$ cat src/rtl/riscv_pipe_pkg.sv
// riscv_pipe_pkg: shared widths and enums for the ID/EX operand stage
package riscv_pipe_pkg;
  localparam int XLEN = 32;
  localparam int REG_AW = 5;
  localparam int CTRL_W = 16;
  typedef enum logic [1:0] {FWD_RF, FWD_EXMEM, FWD_WB, FWD_ZERO} fwd_sel_t;
  typedef enum logic {RUN, BUBBLE} stage_state_t;
endpackage

$ cat src/rtl/operand_fwd_mux.sv
// operand_fwd_mux: resolves one source operand, priority x0 > EX/MEM > WB > regfile
// The WB path exists only when BYPASS_WB_EN is defined.
module operand_fwd_mux
  import riscv_pipe_pkg::*;
(
  input  logic [REG_AW-1:0] rs,
  input  logic [XLEN-1:0]   rf_data,
  input  logic              exmem_wr,
  input  logic [REG_AW-1:0] exmem_rd,
  input  logic [XLEN-1:0]   exmem_data,
  input  logic              wb_wr,
  input  logic [REG_AW-1:0] wb_rd,
  input  logic [XLEN-1:0]   wb_data,
  output logic [XLEN-1:0]   operand,
  output fwd_sel_t          fwd_sel
);
  logic wb_hit;
`ifdef BYPASS_WB_EN
  assign wb_hit = wb_wr && wb_rd == rs;
`else
  logic unused_wb;
  assign unused_wb = ^{wb_wr, wb_rd, wb_data};
  assign wb_hit = 1'b0;
`endif
  assign fwd_sel = rs == '0 ? FWD_ZERO :
                   exmem_wr && exmem_rd == rs ? FWD_EXMEM :
                   wb_hit ? FWD_WB : FWD_RF;
  always_comb begin
    operand = rf_data;
    if (fwd_sel == FWD_ZERO) operand = '0;
    else if (fwd_sel == FWD_EXMEM) operand = exmem_data;
`ifdef BYPASS_WB_EN
    else if (fwd_sel == FWD_WB) operand = wb_data;
`endif
  end
endmodule

$ cat src/rtl/id_ex_operand_stage.sv
// id_ex_operand_stage: operand resolution, load-use/flush handling and ID/EX payload register
// BYPASS_WB_EN enables WB forwarding; without it a WB write to a used source costs one bubble.
module id_ex_operand_stage
  import riscv_pipe_pkg::*;
(
  input  logic              clk,
  input  logic              rst_n,
  input  logic              id_valid,
  input  logic [XLEN-1:0]   id_pc,
  input  logic [REG_AW-1:0] id_rs1,
  input  logic [REG_AW-1:0] id_rs2,
  input  logic              id_use_rs1,
  input  logic              id_use_rs2,
  input  logic [REG_AW-1:0] id_rd,
  input  logic [XLEN-1:0]   id_imm,
  input  logic [CTRL_W-1:0] id_ctrl,
  input  logic              id_mem_read,
  output logic              id_stall,
  output logic [REG_AW-1:0] rf_addr1,
  output logic [REG_AW-1:0] rf_addr2,
  input  logic [XLEN-1:0]   rf_data1,
  input  logic [XLEN-1:0]   rf_data2,
  input  logic              exmem_wr,
  input  logic [REG_AW-1:0] exmem_rd,
  input  logic [XLEN-1:0]   exmem_data,
  input  logic              wb_wr,
  input  logic [REG_AW-1:0] wb_rd,
  input  logic [XLEN-1:0]   wb_data,
  input  logic              ex_ready,
  input  logic              flush,
  output logic              ex_valid,
  output logic [XLEN-1:0]   ex_pc,
  output logic [XLEN-1:0]   ex_rs1_val,
  output logic [XLEN-1:0]   ex_rs2_val,
  output logic [XLEN-1:0]   ex_imm,
  output logic [REG_AW-1:0] ex_rd,
  output logic [CTRL_W-1:0] ex_ctrl,
  output logic              ex_mem_read
);
  stage_state_t state;
  logic flush_pend, kill, luh, wbh, hazard, take;
  logic [XLEN-1:0] op1, op2;
  fwd_sel_t sel1, sel2;
  assign rf_addr1 = id_rs1;
  assign rf_addr2 = id_rs2;
  operand_fwd_mux u_fwd1 (.rs(id_rs1), .rf_data(rf_data1), .exmem_wr(exmem_wr), .exmem_rd(exmem_rd),
    .exmem_data(exmem_data), .wb_wr(wb_wr), .wb_rd(wb_rd), .wb_data(wb_data), .operand(op1), .fwd_sel(sel1));
  operand_fwd_mux u_fwd2 (.rs(id_rs2), .rf_data(rf_data2), .exmem_wr(exmem_wr), .exmem_rd(exmem_rd),
    .exmem_data(exmem_data), .wb_wr(wb_wr), .wb_rd(wb_rd), .wb_data(wb_data), .operand(op2), .fwd_sel(sel2));
  assign luh = id_valid & ex_valid & ex_mem_read & (ex_rd != '0) &
               ((id_use_rs1 & ex_rd == id_rs1) | (id_use_rs2 & ex_rd == id_rs2));
`ifdef BYPASS_WB_EN
  logic unused_sel;
  assign unused_sel = ^{sel1, sel2};
  assign wbh = 1'b0;
`else
  // FWD_RF means rs!=0 with no EX/MEM match, so the regfile write is still in flight
  assign wbh = id_valid & wb_wr & (wb_rd != '0) &
               ((id_use_rs1 & wb_rd == id_rs1 & sel1 == FWD_RF) |
                (id_use_rs2 & wb_rd == id_rs2 & sel2 == FWD_RF));
`endif
  assign kill = flush | flush_pend;
  assign hazard = (luh | wbh) & (state == RUN) & ~kill;
  assign id_stall = ~ex_ready | hazard;
  assign take = id_valid & ~kill & ~hazard;
  always_ff @(posedge clk or negedge rst_n) begin
    if (!rst_n) begin
      state <= RUN;
      flush_pend <= 1'b0;
      ex_valid <= 1'b0;
      ex_pc <= '0;
      ex_rs1_val <= '0;
      ex_rs2_val <= '0;
      ex_imm <= '0;
      ex_rd <= '0;
      ex_ctrl <= '0;
      ex_mem_read <= 1'b0;
    end else if (!ex_ready) begin
      flush_pend <= flush_pend | flush;
    end else begin
      state <= hazard ? BUBBLE : RUN;
      flush_pend <= 1'b0;
      ex_valid <= take;
      ex_pc <= take ? id_pc : '0;
      ex_rs1_val <= take ? op1 : '0;
      ex_rs2_val <= take ? op2 : '0;
      ex_imm <= take ? id_imm : '0;
      ex_rd <= take ? id_rd : '0;
      ex_ctrl <= take ? id_ctrl : '0;
      ex_mem_read <= take & id_mem_read;
    end
  end
endmodule

$ cat config.mk
export PLATFORM = ihp-sg13g2
export DESIGN_NAME = id_ex_operand_stage
export DESIGN_NICKNAME = d
export VERILOG_FILES = /design/src/rtl/riscv_pipe_pkg.sv /design/src/rtl/operand_fwd_mux.sv /design/src/rtl/id_ex_operand_stage.sv
export SDC_FILE = /design/constraint.sdc
export NUM_CORES = 1
export LEC_CHECK = 0
export BUFFER_PORTS_ARGS = -buffer_cell sg13g2_buf_2
export CORE_MARGIN = 20
export CORE_UTILIZATION = 52
export CTS_CLUSTER_DIAMETER = 150
export DETAILED_ROUTE_END_ITERATION = 6
export PLACE_DENSITY = 0.88
export SLEW_MARGIN = 10
export SYNTH_ARGS = -nofsm -noshare
export SYNTH_HDL_FRONTEND = slang
export SYNTH_HIERARCHICAL = 1
export SYNTH_SLANG_ARGS = --single-unit
$ cat constraint.sdc
create_clock -name clk -period 3.1 [get_ports clk]
set_input_delay 0.155 -clock clk [delete_from_list [all_inputs] [get_ports clk]]
set_output_delay 0.155 -clock clk [all_outputs]
set_load 0.03 [all_outputs]
$ cat ihp-sg13g2_excerpts/config.mk
# Some lines of ihp-sg13g2/config.mk
# A value set with ?= is a default, which the design's own settings replace.
export DONT_USE_CELLS += \
sg13g2_lgcp_1 \
sg13g2_sighold \
sg13g2_slgcp_1 \
sg13g2_dfrbp_2
export IO_PLACER_V ?= Metal2
export IO_PLACER_H ?= Metal3
export CORE_MARGIN ?= 17.5
export PLACE_DENSITY ?= 0.65
export MIN_ROUTING_LAYER    ?= Metal2
export MAX_ROUTING_LAYER    ?= Metal5
$ cat ihp-sg13g2_excerpts/tech.lef
# Some lines of ihp-sg13g2/lef/sg13g2_tech.lef
LAYER Metal1
  TYPE ROUTING ;
  DIRECTION HORIZONTAL ;
  PITCH 0.42 ;
  WIDTH 0.16 ;
END Metal1
LAYER Metal2
  TYPE ROUTING ;
  DIRECTION VERTICAL ;
  PITCH 0.48 ;
  WIDTH 0.20 ;
END Metal2
LAYER Metal3
  TYPE ROUTING ;
  DIRECTION HORIZONTAL ;
  PITCH 0.42 ;
  WIDTH 0.20 ;
END Metal3
LAYER Metal4
  TYPE ROUTING ;
  DIRECTION VERTICAL ;
  PITCH 0.48 ;
  WIDTH 0.20 ;
END Metal4
LAYER Metal5
  TYPE ROUTING ;
  DIRECTION HORIZONTAL ;
  PITCH 0.42 ;
  WIDTH 0.20 ;
END Metal5
# Some lines of ihp-sg13g2/lef/sg13g2_stdcell.lef
SITE CoreSite
  CLASS CORE ;
  SIZE 0.48 BY 3.78 ;
END CoreSite
$ cat ihp-sg13g2_excerpts/setRC.tcl
# Some lines of ihp-sg13g2/setRC.tcl
# Resistance in kohm and capacitance in pF, per um of wire. Final timing uses extracted values instead.
set_layer_rc -layer Metal2 -resistance 2.53519E-03 -capacitance 1.69121E-04
set_layer_rc -layer Metal3 -resistance 1.54329E-03 -capacitance 1.82832E-04
set_layer_rc -layer Metal4 -resistance 6.31424E-04 -capacitance 1.66454E-04
set_layer_rc -layer Metal5 -resistance 6.84051E-04 -capacitance 8.57431E-05
set_wire_rc -signal -resistance 2.07259E-03 -capacitance 1.73072E-04
set_wire_rc -clock -resistance 2.48603E-03 -capacitance 1.44812E-04
$ cat ihp-sg13g2_excerpts/cells.lib
/* Excerpt of the cell library that the flow read, with its values unchanged. It holds, for a
   selection of cell families, the type with the most instances after synthesis of the first run.
   Some cells of the worst setup path after layout of the first run are included. Delay tables are
   given for some arcs of that path. Where several tables fit an arc's edges, the slowest sets its
   delay; tables that set no delay on this path are left out. Further tables are examples, with
   their first few index points only. Other cells, attributes and tables are omitted. */
/* ihp-sg13g2/lib/sg13g2_stdcell_typ_1p20V_25C.lib */
library (sg13g2_stdcell_typ_1p20V_25C) {
  delay_model : table_lookup;
  capacitive_load_unit (1,pf);
  leakage_power_unit : "1pW";
  time_unit : "1ns";
  voltage_unit : "1V";
  nom_temperature : 25;
  nom_voltage : 1.2;
  operating_conditions (sg13g2_stdcell_typ_1p20V_25C) {
    process : 1;
    temperature : 25;
    voltage : 1.2;
  }
  power_lut_template (POWER_7x7ds1) {
    variable_1 : input_transition_time;
    variable_2 : total_output_net_capacitance;
  }
  lu_table_template (TIMING_DELAY_7x7ds1) {
    variable_1 : input_net_transition;
    variable_2 : total_output_net_capacitance;
  }
  power_lut_template (passive_POWER_7x1ds1) {
    variable_1 : input_transition_time;
  }
  cell (sg13g2_a21o_1) {
    area : 12.7008;
    cell_leakage_power : 158.296;
    pin (X) {
      direction : "output";
      function : "((A1*A2)+B1)";
      internal_power () {
        related_pin : "B1";
        rise_power (POWER_7x7ds1) {
          index_1 ("0.0186, 0.0966");
          index_2 ("0.001, 0.0234, 0.039");
          values ( \
            "0.0061412, 0.0065501, 0.00655151", \
            "0.00579136, 0.00613839, 0.00627015" \
          );
        }
      }
    }
    pin (A1) {
      direction : "input";
      capacitance : 0.00271758;
    }
    pin (A2) {
      direction : "input";
      capacitance : 0.00280734;
    }
    pin (B1) {
      direction : "input";
      capacitance : 0.00263163;
    }
  }
  cell (sg13g2_a22oi_1) {
    area : 10.8486;
    pin (Y) {
      direction : "output";
      function : "!((A1*A2)+(B1*B2))";
      timing () {
        related_pin : "B2";
        timing_sense : negative_unate;
        timing_type : combinational;
        when : "(A1 * !A2)";
        cell_rise (TIMING_DELAY_7x7ds1) {
          index_1 ("0.0186, 0.0966, 0.174, 0.3294, 0.6408, 1.263, 2.5074");
          index_2 ("0.001, 0.0234, 0.039, 0.0648, 0.108, 0.18, 0.3");
          values ( \
            "0.0488768, 0.181292, 0.271338, 0.41983, 0.66821, 1.08206, 1.77091", \
            "0.0767183, 0.216653, 0.307048, 0.455959, 0.704842, 1.11851, 1.80894", \
            "0.0944001, 0.250369, 0.341671, 0.49049, 0.739276, 1.15394, 1.84245", \
            "0.118289, 0.310258, 0.410019, 0.563008, 0.81227, 1.22599, 1.91567", \
            "0.150558, 0.4019, 0.523683, 0.69707, 0.958837, 1.37604, 2.06512", \
            "0.191179, 0.527392, 0.684325, 0.902302, 1.20882, 1.66016, 2.35871", \
            "0.240286, 0.68933, 0.902984, 1.18863, 1.58235, 2.12844, 2.91052" \
          );
        }
      }
    }
    pin (A1) {
      direction : "input";
      capacitance : 0.00310361;
    }
    pin (A2) {
      direction : "input";
      capacitance : 0.00309569;
    }
    pin (B1) {
      direction : "input";
      capacitance : 0.00303787;
    }
    pin (B2) {
      direction : "input";
      capacitance : 0.00301539;
    }
  }
  cell (sg13g2_and2_1) {
    area : 9.072;
    pin (X) {
      direction : "output";
      function : "(A*B)";
      timing () {
        related_pin : "A";
        timing_sense : positive_unate;
        timing_type : combinational;
        cell_rise (TIMING_DELAY_7x7ds1) {
          index_1 ("0.0186, 0.0966, 0.174, 0.3294, 0.6408, 1.263, 2.5074");
          index_2 ("0.001, 0.0234, 0.039, 0.0648, 0.108, 0.18, 0.3");
          values ( \
            "0.0662975, 0.135082, 0.178785, 0.250414, 0.370133, 0.569514, 0.901405", \
            "0.0984872, 0.168245, 0.211872, 0.283658, 0.403311, 0.603293, 0.934841", \
            "0.119611, 0.190195, 0.234048, 0.305842, 0.425474, 0.624939, 0.957404", \
            "0.149466, 0.222967, 0.266575, 0.337999, 0.457728, 0.657588, 0.989787", \
            "0.189275, 0.270038, 0.31354, 0.384691, 0.503639, 0.703789, 1.03538", \
            "0.24278, 0.336912, 0.380839, 0.4522, 0.570777, 0.769751, 1.10164", \
            "0.314294, 0.430414, 0.478318, 0.550556, 0.670703, 0.870141, 1.2022" \
          );
        }
      }
    }
    pin (A) {
      direction : "input";
      capacitance : 0.00254256;
    }
    pin (B) {
      direction : "input";
      capacitance : 0.00253612;
    }
  }
  cell (sg13g2_dfrbpq_1) {
    area : 48.9888;
    cell_leakage_power : 510.516;
    pin (Q) {
      direction : "output";
      function : "IQ";
    }
    pin (CLK) {
      direction : "input";
      capacitance : 0.00276968;
      internal_power () {
        rise_power (passive_POWER_7x1ds1) {
          index_1 ("0.0186, 0.0966, 0.174");
          values ( \
            "0.0110468, 0.0106605, 0.0106869" \
          );
        }
      }
    }
    pin (D) {
      direction : "input";
      capacitance : 0.00141962;
    }
    pin (RESET_B) {
      direction : "input";
      capacitance : 0.00508666;
    }
    ff (IQ,IQN) {
      clear : "RESET_B'";
      clocked_on : "CLK";
      next_state : "D";
    }
  }
  cell (sg13g2_nand2_1) {
    area : 7.2576;
    cell_leakage_power : 81.2456;
    pin (Y) {
      direction : "output";
      function : "!(A*B)";
    }
    pin (A) {
      direction : "input";
      capacitance : 0.00288593;
    }
    pin (B) {
      direction : "input";
      capacitance : 0.00297812;
    }
  }
  cell (sg13g2_nor2b_1) {
    area : 9.072;
    cell_leakage_power : 130.258;
    pin (Y) {
      direction : "output";
      function : "!(A+!B_N)";
    }
    pin (A) {
      direction : "input";
      capacitance : 0.00292348;
    }
    pin (B_N) {
      direction : "input";
      capacitance : 0.00226593;
    }
  }
  cell (sg13g2_nor4_1) {
    area : 10.8864;
    pin (Y) {
      direction : "output";
      function : "!(A+B+C+D)";
      timing () {
        related_pin : "C";
        timing_sense : negative_unate;
        timing_type : combinational;
        cell_rise (TIMING_DELAY_7x7ds1) {
          index_1 ("0.0186, 0.0966, 0.174, 0.3294, 0.6408, 1.263, 2.5074");
          index_2 ("0.001, 0.0234, 0.039, 0.0648, 0.108, 0.18, 0.3");
          values ( \
            "0.0976314, 0.364548, 0.54786, 0.850522, 1.35733, 2.20188, 3.60953", \
            "0.121566, 0.390387, 0.574334, 0.877756, 1.38513, 2.22972, 3.63807", \
            "0.138547, 0.414868, 0.598958, 0.902999, 1.41077, 2.25563, 3.66303", \
            "0.163263, 0.464243, 0.65016, 0.954189, 1.46602, 2.3075, 3.71508", \
            "0.196513, 0.553397, 0.750414, 1.06015, 1.56927, 2.41505, 3.82401", \
            "0.248166, 0.692321, 0.918785, 1.25439, 1.78005, 2.62844, 4.03674", \
            "0.331906, 0.897811, 1.17703, 1.5711, 2.1554, 3.04668, 4.46944" \
          );
        }
      }
    }
    pin (A) {
      direction : "input";
      capacitance : 0.00298675;
    }
    pin (B) {
      direction : "input";
      capacitance : 0.003003;
    }
    pin (C) {
      direction : "input";
      capacitance : 0.00297233;
    }
    pin (D) {
      direction : "input";
      capacitance : 0.00283259;
    }
  }
  cell (sg13g2_o21ai_1) {
    area : 9.072;
    cell_leakage_power : 126.64;
    pin (Y) {
      direction : "output";
      function : "!((A1+A2)*B1)";
    }
    pin (A1) {
      direction : "input";
      capacitance : 0.00337155;
    }
    pin (A2) {
      direction : "input";
      capacitance : 0.0033406;
    }
    pin (B1) {
      direction : "input";
      capacitance : 0.00320963;
    }
  }
}
The excerpt's cells in the synthesized netlist of the first run
Instances and area: dfrbpq_1 (number 153, total area 7495.3 um^2); a21o_1 (number 151, total area 1917.8 um^2); nor2b_1 (number 150, total area 1360.8 um^2); nand2_1 (number 67, total area 486.3 um^2); o21ai_1 (number 65, total area 589.7 um^2); nor4_1 (number 10, total area 108.9 um^2); and2_1 (number 4, total area 36.3 um^2); a22oi_1 (number 1, total area 10.8 um^2); other types (18) (number 197, total area 2162.8 um^2); total (number 798, total area 14168.6 um^2).

Cell delays on the worst setup path of the routed design of the first run
With extracted wires. A load is pins plus wire; the timer also models wire resistance, so a delay can differ from the table's value at that load.

Kind: input port to flip-flop. Arrival at the input port: 0.1550 ns.

Arc by arc: buf_2 (timing arc A -> X, edge in and out fall -> fall, wire delay to the input 0.0000 ns, input slew 0.0001 ns, fanout 5, load 0.0331 pF, arc delay 0.0952 ns, output arrival 0.2502 ns); xor2_1 (timing arc A -> X, edge in and out fall -> fall, wire delay to the input 0.0004 ns, input slew 0.0621 ns, fanout 1, load 0.0102 pF, arc delay 0.1291 ns, output arrival 0.3797 ns); nor4_2 (timing arc A -> Y, edge in and out fall -> rise, wire delay to the input 0.0001 ns, input slew 0.0798 ns, fanout 8, load 0.0445 pF, arc delay 0.3922 ns, output arrival 0.7721 ns); and2_1 (timing arc A -> X, edge in and out rise -> rise, wire delay to the input 0.0001 ns, input slew 0.4168 ns, fanout 2, load 0.0068 pF, arc delay 0.1802 ns, output arrival 0.9523 ns); or2_1 (timing arc B -> X, edge in and out rise -> rise, wire delay to the input 0.0001 ns, input slew 0.0518 ns, fanout 1, load 0.0041 pF, arc delay 0.0758 ns, output arrival 1.0282 ns); nor4_1 (timing arc B -> Y, edge in and out rise -> fall, wire delay to the input 0.0000 ns, input slew 0.0283 ns, fanout 1, load 0.0041 pF, arc delay 0.0419 ns, output arrival 1.0700 ns); a22oi_1 (timing arc B2 -> Y, edge in and out fall -> rise, wire delay to the input 0.0000 ns, input slew 0.0361 ns, fanout 1, load 0.0120 pF, arc delay 0.1207 ns, output arrival 1.1908 ns); nor4_2 (timing arc B -> Y, edge in and out rise -> fall, wire delay to the input 0.0002 ns, input slew 0.1363 ns, fanout 2, load 0.0121 pF, arc delay 0.0892 ns, output arrival 1.2802 ns); nor4_1 (timing arc C -> Y, edge in and out fall -> rise, wire delay to the input 0.0002 ns, input slew 0.0568 ns, fanout 5, load 0.0259 pF, arc delay 0.4068 ns, output arrival 1.6872 ns); buf_2 (timing arc A -> X, edge in and out rise -> rise, wire delay to the input 0.0002 ns, input slew 0.4732 ns, fanout 8, load 0.0491 pF, arc delay 0.2590 ns, output arrival 1.9464 ns); buf_2 (timing arc A -> X, edge in and out rise -> rise, wire delay to the input 0.0008 ns, input slew 0.1116 ns, fanout 8, load 0.0464 pF, arc delay 0.1680 ns, output arrival 2.1152 ns); buf_1 (timing arc A -> X, edge in and out rise -> rise, wire delay to the input 0.0009 ns, input slew 0.1024 ns, fanout 8, load 0.0406 pF, arc delay 0.1984 ns, output arrival 2.3144 ns); a21o_1 (timing arc A2 -> X, edge in and out rise -> rise, wire delay to the input 0.0010 ns, input slew 0.1704 ns, fanout 1, load 0.0063 pF, arc delay 0.1581 ns, output arrival 2.4735 ns).

Data arrival time: 2.4736 ns. Required time: 3.3492 ns. Setup slack: 0.8756 ns.

==> results.ini, run 1 <==
[sta]
finalSetupViolations=0
period_minus_slack_ns=2.224
slew_headroom_pct=81.13
rsz0062_at_grt=no
hold_viol=0
drv_slew=0
fmax_mhz=449.6
fin_ws_ns=0.8756
post-route-period-util_pct=71.76
worst_pin_slew_ns=0.4732
drv_fanout=1
worst_clock_skew_ns=0.01432
fin_setup_tns_ns=0

[logic_synthesis]
synth_cell_types=26
synth.cell_area_mm2=0.01417
syn_area_per_cell_um2=17.76
synth_compound_area_share_pct=17.94
synth_comb_area_leader=simple AND/OR/NAND/NOR gates
synth.area.top_cells=dfrbpq_1 53%, a21o_1 14%, nor2b_1 9.6%, nand4_1 4.9%, o21ai_1 4.2%
synth_top_area_cell=dfrbpq_1
mappedNetlistNets=1041
seq_area_frac_synth_pct=52.90
synth-xor-area-share_pct=3.073
ys_warn_count=5
yosys.area_share.simple_pct=20.22
yosys-mux-area-fraction_pct=0
ys_ff_latch=153
synth_top_cell_area_share_pct=52.90
syn_inst=798

[critical_path]
critPathKind=in2reg
r2r_end=ex_rs2_val[26]
crit_start=id_rs1[4]
startpoint_type=primary input
r2r-start=ex_rd[3]
crit_arrival_ns=2.47
r2r.worst_path.cells=9
rrSetupSlack_ns=1.18
cp_max_fo=8
required_ns=3.35
endpoint_kind=flop
crit_end=ex_rs2_val[26]

[global_routing]
grt_usage_pct=14.58
gr-total-overflow=0
grt_pass1_vias=8554
antenna_found_initial=0
grt_pass1_wl_mm=68.25
grt_max_degree=17

[floorplanning]
start_util_pct=54.21
die_w_um=205.1
pin_count=405
taps=0
die_y_um=205.1
core_area_mm2=0.02614
rows=42
die-area_mm2=0.04205

[status]
violations=fanout limit
status=complete, but fails checks

[place]
io_buffers=372
gp_congestion=0.6360
dpl.hpwl_mm=32.90
place_ws_ns=0.5825

[clock_network]
htreeDepth=5
cts.sinks=153
insertion_delay_ns=0.37
cts.reportedPaths.clkPinSlew_ns=0.03
cts-buffers-inserted=49
post_cts_resized=0
clock_path_buffers=3
cts_tree=built
root_buffer=buf_8

[power]
p_leak_nw=552.8
powerDensity_mw_per_mm2=277.6
ir_worst_vdd_v=0.002500

[route]
dr_total_vias=8476
viasPerCell=6.288
wl_metal2_mm=23.41
first_iter_violations=755
dr.pass1.iters=6
routed_wl_mm=47.31
routed.top_layer=Metal5
wl_metal4_mm=2.980
drc_errors=0
wl_per_cell_um=35.10
ant_nets=0
wl_metal3_mm=20.86

[flow_run]
drv_cap=0

[layout]
nets=1586
layout-area-overhead-vs-synth_pct=45.20
antennaDiodeCount=0
drive_gt1_share_pct=31.75

[hold_path]
hold_class=in2async

==> Yosys cell counts <==
library cell / number
a21o_1: 151
a21oi_1: 1
a221oi_1: 1
a22oi_1: 1
and2_1: 4
buf_1: 55
buf_16: 1
buf_2: 14
buf_4: 1
buf_8: 9
dfrbpq_1: 153
inv_1: 6
nand2_1: 67
nand2b_1: 2
nand3_1: 2
nand4_1: 64
nor2_1: 4
nor2b_1: 150
nor4_1: 10
nor4_2: 3
o21ai_1: 65
or2_1: 2
or3_1: 1
or4_1: 1
xnor2_1: 4
xor2_1: 26
==> cell families after synthesis <==
kind of cell / count (synthesis)
AND/OR/NAND/NOR: 310
AO/OA/AOI/OAI: 219
flip-flops: 153
buffers and inverters: 86
XOR/XNOR: 30
==> worst max-delay path: stages <==
cell and delay (ns):
buf_2 0.10, xor2_1 0.13, nor4_2 0.39, and2_1 0.18, or2_1 0.08, nor4_1 0.04, a22oi_1 0.12, nor4_2 0.09
nor4_1 0.41, buf_2 0.26, buf_2 0.17, buf_1 0.20, a21o_1 0.16
==> flip-flops by register name, summed over array words and instances (netlist names) <==
register     flops
ex_rs1_val      32
flush_pend       1
ex_ctrl         16
ex_mem_read      1
ex_pc           32
state            1
ex_rs2_val      32
ex_valid         1
ex_imm          32
ex_rd            5
==> layer usage <==
| layer | global-route usage (%) | vias to the layer above |
|---|---|---|
| Metal1 | - | 3971 |
| Metal2 | 36.54 | 4057 |
| Metal3 | 22.27 | 436 |
| Metal4 | 1.218 | 12 |
| Metal5 | 0 | - |
==> per-stage QoR <==
stage | area [um2] | util [%] | power, mW | hold WS, ns | instances
finish | 20570 | 78.71 | 5.711 | 0.03395 | 1348
global route | 20570 | 78.71 | 5.854 | 0.01862 | 1348
CTS | 20570 | 78.71 | 5.663 | 0.01788 | 1348
detailed placement | 17590 | 67.31 | 3.380 | 0.3188 | 1204
global placement | 17590 | 67.31 | 3.367 | 0.3059 | 1204
floorplan | 14170 | - | 3.121 | 0.2520 | 798
==> final cells by class <==
cell class	count	area, um2
fill	937	5565
multi-input combinational	559	5842
clock buffer	49	1504
clock inverter	7	38.10
sequential	153	7495
timing repair buffer	574	5661
inverter	6	32.66
==> worst min-delay path by stage <==
stage | slack (ns) | to | startpoint | cells past startpoint
floorplan | 0.25 | ex_ctrl[0] | rst_n | 0
global placement | 0.31 | flush_pend | flush_pend | 2
detailed placement | 0.32 | state | state | 2
CTS | 0.02 | ex_rs2_val[25] | rst_n | 1
global route | 0.02 | ex_rs2_val[25] | rst_n | 1
finish | 0.03 | ex_rs2_val[25] | rst_n | 1
==> cell usage in the layout (no fill, tap or decap) <==
master,Yosys,routed
nand2b_1,2,2
nor2b_1,150,150
a221oi_1,1,1
buf_1,55,110
nor4_1,10,10
or2_1,2,2
a21oi_1,1,1
buf_8,9,34
nand4_1,64,64
o21ai_1,65,65
and2_1,4,4
nor2_1,4,4
a22oi_1,1,1
xor2_1,26,26
buf_2,14,375
nor4_2,3,3
dfrbpq_1,153,153
or3_1,1,1
inv_1,6,13
or4_1,1,1
xnor2_1,4,4
nand3_1,2,2
nand2_1,67,67
buf_16,1,16
a21o_1,151,151
dlygate4sd3_1,0,88
==> where the power goes <==
part	total [mW]	switching, mW	internal (mW)
registers	2.83	0.0361	2.79
logic	0.631	0.337	0.294
clock network	2.25	0.716	1.54
==> what timing repair did <==
item,4_1_cts,5_1_grt
endpoints found under the hold margin,88,0
setup buffers,0,0
hold buffers,88,0
(Power assumes the default switching activity.)
==> run 2: changes to the inputs <==
Settings changed: CORE_UTILIZATION 52 to 49, PLACE_DENSITY 0.88 to 0.83.
Clock period 3.1 ns to 2.1 ns, I/O delays scaled along.
==> results.ini, run 2 (synthesis results as in run 1) <==
[status]
status=complete, but fails checks
violations=fanout limit

[global_routing]
grt_pass1_wl_mm=67.89
grt_max_degree=17
gr-total-overflow=0
grt_usage_pct=13.74
antenna_found_initial=0
grt_pass1_vias=8766

[critical_path]
max_stage_delay_ns=0.37
slowest_stage=dlygate4sd3_1
required_ns=2.35
critPathKind=reg2reg
crit_arrival_ns=2.08
startpoint_type=flop
endpoint_kind=flop
cp_max_fo=7
path_cells=xor2_1 -> nor4_1 -> nand3_1 -> a221oi_1 -> nor4_1 -> buf_2 -> buf_1 -> a21o_1 -> dlygate4sd3_1
cp_common_cell=nor4_1

[floorplanning]
taps=0
die_y_um=210.0
core_area_mm2=0.02818
rows=44
die-area_mm2=0.04412
start_util_pct=50.28
pin_count=405
die_w_um=210.0

[place]
place_ws_ns=0.1780
gp_congestion=0.6389
dpl.hpwl_mm=33.26
io_buffers=372

[route]
viasPerCell=6.109
dr.pass1.iters=4
wl_metal4_mm=2.402
first_iter_violations=580
dr_total_vias=8388
wl_metal3_mm=20.58
ant_nets=0
routed_wl_mm=46.40
wl_metal2_mm=23.41
drc_errors=0
wl_per_cell_um=33.79

[sta]
period_minus_slack_ns=1.829
slew_headroom_pct=90.40
worst_pin_slew_ns=0.2408
drv_fanout=1
fin_setup_tns_ns=0
finalSetupViolations=0
rsz0062_at_grt=no
drv_slew=0
fmax_mhz=546.9
worst_clock_skew_ns=0.005866
hold_slack_ns=0.01902
fin_ws_ns=0.2714
hold_viol=0
post-route-period-util_pct=87.08

[clock_network]
cts.reportedPaths.clkPinSlew_ns=0.03
post-cts-setup-buffers=0
cts-buffers-inserted=49
clock_path_buffers=3
insertion_delay_ns=0.37
htreeDepth=5
cts_tree=built
cts.sinks=153
post_cts_resized=0
root_buffer=buf_8

[layout]
multi_input_area_mm2=0.005842
layout-area-overhead-vs-synth_pct=47.60
seq_area_mm2=0.007495
layout_commonest_cell=buf_2
fillers=1140
nets=1611
drive_gt1_share_pct=31.76
antennaDiodeCount=0
final_cell_mix=380 x buf_2, 153 x dfrbpq_1, 151 x a21o_1

[power]
p_leak_nw=654.0
powerDensity_mw_per_mm2=402.3
ir_worst_vdd_v=0.007368

[flow_run]
drv_cap=0

[hold_path]
hold_class=in2reg

run 2: cell types whose count changed in the layout (fill, tap and decap cells not counted):
| cell | delta |
|---|---|
| buf_8 | +2 |
| buf_1 | +5 |
| buf_4 | +1 |
| buf_2 | +5 |
| dlygate4sd3_1 | +12 |
run 2: path summary, 6_finish.rpt:
kind / slack, ns / from / endpoint / depth (start not counted)
hold / removal: 0.02 / rf_data1[27] / ex_rs1_val[27] / 4
hold reg to reg: 0.34 / flush_pend / flush_pend / 2
setup / recovery: 0.27 / ex_rd[3] / ex_mem_read / 9
max in group asynchronous: 1.01 / rst_n / ex_rs2_val[31] / 5
min in group asynchronous: 0.38 / rst_n / ex_imm[4] / 2
setup reg to reg: 0.27 / ex_rd[3] / ex_mem_read / 9
run 2: layout make-up:
cell class,instances,area share [%]
sequential,153,35.84
clock buffer,49,7.192
clock inverter,7,0.1822
inverter,6,0.1562
timing repair buffer,599,28.69
multi-input combinational,559,27.94
run 2: metrics by stage:
step | total power, mW | instances | utilization (%) | instance area, um2
after floorplan | 4.607 | 798 | - | 14170
after global placement | 4.982 | 1217 | 62.94 | 17740
after detailed placement | 4.999 | 1217 | 62.94 | 17740
after CTS | 8.379 | 1371 | 74.09 | 20880
after global routing | 8.626 | 1373 | 74.21 | 20910
final | 8.414 | 1373 | 74.21 | 20910
run 2: report_power, final:
| part | internal [mW] | switching, mW | total (mW) |
|---|---|---|---|
| Clock | 2.27 | 1.03 | 3.30 |
| Sequential | 4.12 | 0.0527 | 4.18 |
| Combinational | 0.452 | 0.492 | 0.944 |
run 2: per-layer routing:
metal | vias up | global-route usage [%] | share of wire [%]
Metal4 | 6 | 1.042 | 5.2
Metal1 | 4018 | - | -
Metal5 | - | 0 | 0.0086
Metal3 | 310 | 21.14 | 44
Metal2 | 4054 | 34.34 | 50
run 2: worst max-delay path: cells and delay by family, from the launching register on:
family | cells | cell delay (ns)
XOR/XNOR | 1 | 0.12
AO/OA/AOI/OAI | 2 | 0.33
flip-flops | 1 | 0.23
buffers and inverters | 3 | 0.64
AND/OR/NAND/NOR | 3 | 0.38
run 2: timing repair:
item / 4_1_cts / 5_1_grt
hold buffers: 98 / 2
endpoints found under the setup margin: 0 / 0
hold endpoints to repair: 98 / 2
==> run 3: changes to the inputs <==
Settings changed: ABC_AREA set to 1, CORE_MARGIN 20 to unset, CORE_UTILIZATION 49 to 50, CTS_CLUSTER_SIZE set to 5.
==> results.ini, run 3 <==
[logic_synthesis]
syn_inst=1021
seq_area_frac_synth_pct=49.08
ys_ff_latch=153
synth_cell_types=22
synth.area.top_cells=dfrbpq_1 49%, nand2_1 19%, nand4_1 11%, nand3_1 7.9%, buf_16 3.3%
synth_top_area_cell=dfrbpq_1
mappedNetlistNets=1264
yosysMostFrequentCell=nand2_1
synth_top_cell_area_share_pct=49.08
synth.cell_area_mm2=0.01527
synth_commonest_cells=393 x nand2_1, 153 x dfrbpq_1, 150 x nand4_1
ys.flop_type=dfrbpq_1
syn_area_per_cell_um2=14.96
ys_warn_count=5

[critical_path]
slowest_stage=dlygate4sd3_1
max_stage_delay_ns=0.37
path_cells=buf_2 -> nor2_1 -> nand2b_1 -> nor2_2 -> nor2_2 -> nand2_2 -> nand2_1 -> nand2b_1 -> nor3_1 -> nand2_1 -> nand2_1 -> nand2_2 -> nand2_2 -> nand2_2 -> buf_1 -> buf_1 -> nand4_1 -> dlygate4sd3_1 -> nand2_1
endpoint_kind=flop
crit_arrival_ns=2.20
cp_max_fo=8
startpoint_type=primary input
critPathKind=in2reg
required_ns=2.33

[layout]
final_cell_mix=393 x nand2_1, 378 x buf_2, 154 x buf_1
nets=1853
fin_cells=1615
drive_gt1_share_pct=27.31
layout_commonest_cell=nand2_1
layout-area-overhead-vs-synth_pct=43.38
antennaDiodeCount=0
seq_area_mm2=0.007495
multi_input_area_mm2=0.006452
fillers=1265

[clock_network]
clock_path_buffers=3
cts.sinks=153
htreeDepth=5
cts_tree=built
root_buffer=buf_8
cts.reportedPaths.clkPinSlew_ns=0.03
post_cts_resized=0
insertion_delay_ns=0.37
cts-buffers-inserted=49

[global_routing]
grt_max_degree=17
grt_pass1_vias=9618
grt_usage_pct=14.61
gr-total-overflow=0
grt_pass1_wl_mm=73.20
antenna_found_initial=0

[floorplanning]
pin_count=405
core_area_mm2=0.02964
die_w_um=209.8
die_y_um=209.8
taps=0
start_util_pct=51.53
rows=45
die-area_mm2=0.04400

[place]
gp_congestion=0.6023
dpl.cell_count=1451
dpl.hpwl_mm=35.15
io_buffers=372

[sta]
rsz0062_at_grt=no
post-route-period-util_pct=93.79
fmax_mhz=507.7
fin_setup_tns_ns=0
drv_fanout=1
slew_headroom_pct=88.46
worst_pin_slew_ns=0.2892
period_minus_slack_ns=1.970
worst_clock_skew_ns=0.007518
finalSetupViolations=0
hold_viol=0
drv_slew=0

[route]
drc_errors=0
routed.top_layer=Metal5
wl_metal3_mm=21.07
dr_total_vias=10120
dr.pass1.iters=5
wl_metal2_mm=23.90
ant_nets=0
first_iter_violations=896
routed_wl_mm=49.64
wl_per_cell_um=30.74
wl_metal4_mm=4.628
viasPerCell=6.266

[flow_run]
drv_cap=0

[power]
powerDensity_mw_per_mm2=385.9
p_leak_nw=674.6
ir_worst_vdd_v=0.01009

[hold_path]
hold_class=in2reg

[status]
violations=fanout limit
status=complete, but fails checks

run 3: cell count changes in the layout (fill, tap and decap cells not counted), sizes merged, moves of 33 or more:
cell   change
nand2    +332
a21o     -151
nor2b    -149
nand3    +131
nand4     +86
o21ai     -63
buf       +33
run 3: where the power goes:
part / switching [mW] / total, mW / internal [mW]
registers: 0.0574 / 4.18 / 4.12
logic: 0.552 / 0.963 / 0.411
clock network: 1.04 / 3.31 / 2.27
total: 1.65 / 8.45 / 6.80
run 3: path summary, 6_finish.rpt:
| kind | start | endpoint | slack [ns] | depth (start not counted) |
|---|---|---|---|---|
| max | id_rs1[4] | ex_pc[19] | 0.13 | 19 |
| min | rf_data1[14] | ex_rs1_val[14] | 0.02 | 5 |
| max reg2reg | ex_rd[3] | ex_pc[19] | 0.22 | 13 |
| min reg2reg | ex_rs1_val[30] | ex_rs1_val[30] | 0.29 | 2 |
| max in group asynchronous | rst_n | ex_rd[0] | 0.92 | 5 |
| min in group asynchronous | rst_n | ex_pc[2] | 0.36 | 2 |
run 3: cell type report:
cell class / instances / share of cell area [%]
Multi-Input combinational cell: 747 / 29.47
Clock buffer: 49 / 6.869
Clock inverter: 7 / 0.1740
Timing Repair Buffer: 639 / 28.75
Sequential cell: 153 / 34.23
Inverter: 20 / 0.5138
run 3: timing repair:
item | 4_1_cts | 5_1_grt
endpoints found under the hold margin | 104 | 0
setup endpoints to repair | 0 | 3
setup buffers | 0 | 1
hold buffers | 107 | 0
run 3: worst max-delay path: cells and delay by family:
family	cells	cell delay, ns
simple gates	15	1.27
buf+inv	4	0.82
run 3: cells by family (layout without fill, tap and decap cells):
| family | count (synthesis) | count (layout) | share of synthesized area, % |
|---|---|---|---|
| buffers and inverters | 121 | 715 | 8.673 |
| xor gates and xnor gates | 22 | 22 | 2.091 |
| DFF | 153 | 153 | 49.08 |
| AOI/OAI and AO/OA | 8 | 8 | 0.4752 |
| and+or+nand+nor | 717 | 717 | 39.68 |
run 3: through the flow:
step,util (%),worst slack (ns),hold WS (ns),area [um2],power (mW)
global placement,62.75,0.2389,0.2736,18600,4.992
finish,73.88,0.1305,0.01527,21900,8.451
floorplan,-,0.6366,0.2020,15270,4.598
detailed placement,62.75,0.1490,0.2777,18600,5.011
CTS,73.85,0.2421,0.0002432,21890,8.388
global route,73.88,0.01165,0.002180,21900,8.659
run 3: routing by layer:
metal / vias to the layer above / GRT usage, %
Metal1: 4759 / -
Metal2: 4659 / 37.04
Metal3: 690 / 21.51
Metal4: 12 / 1.851
Metal5: - / 0
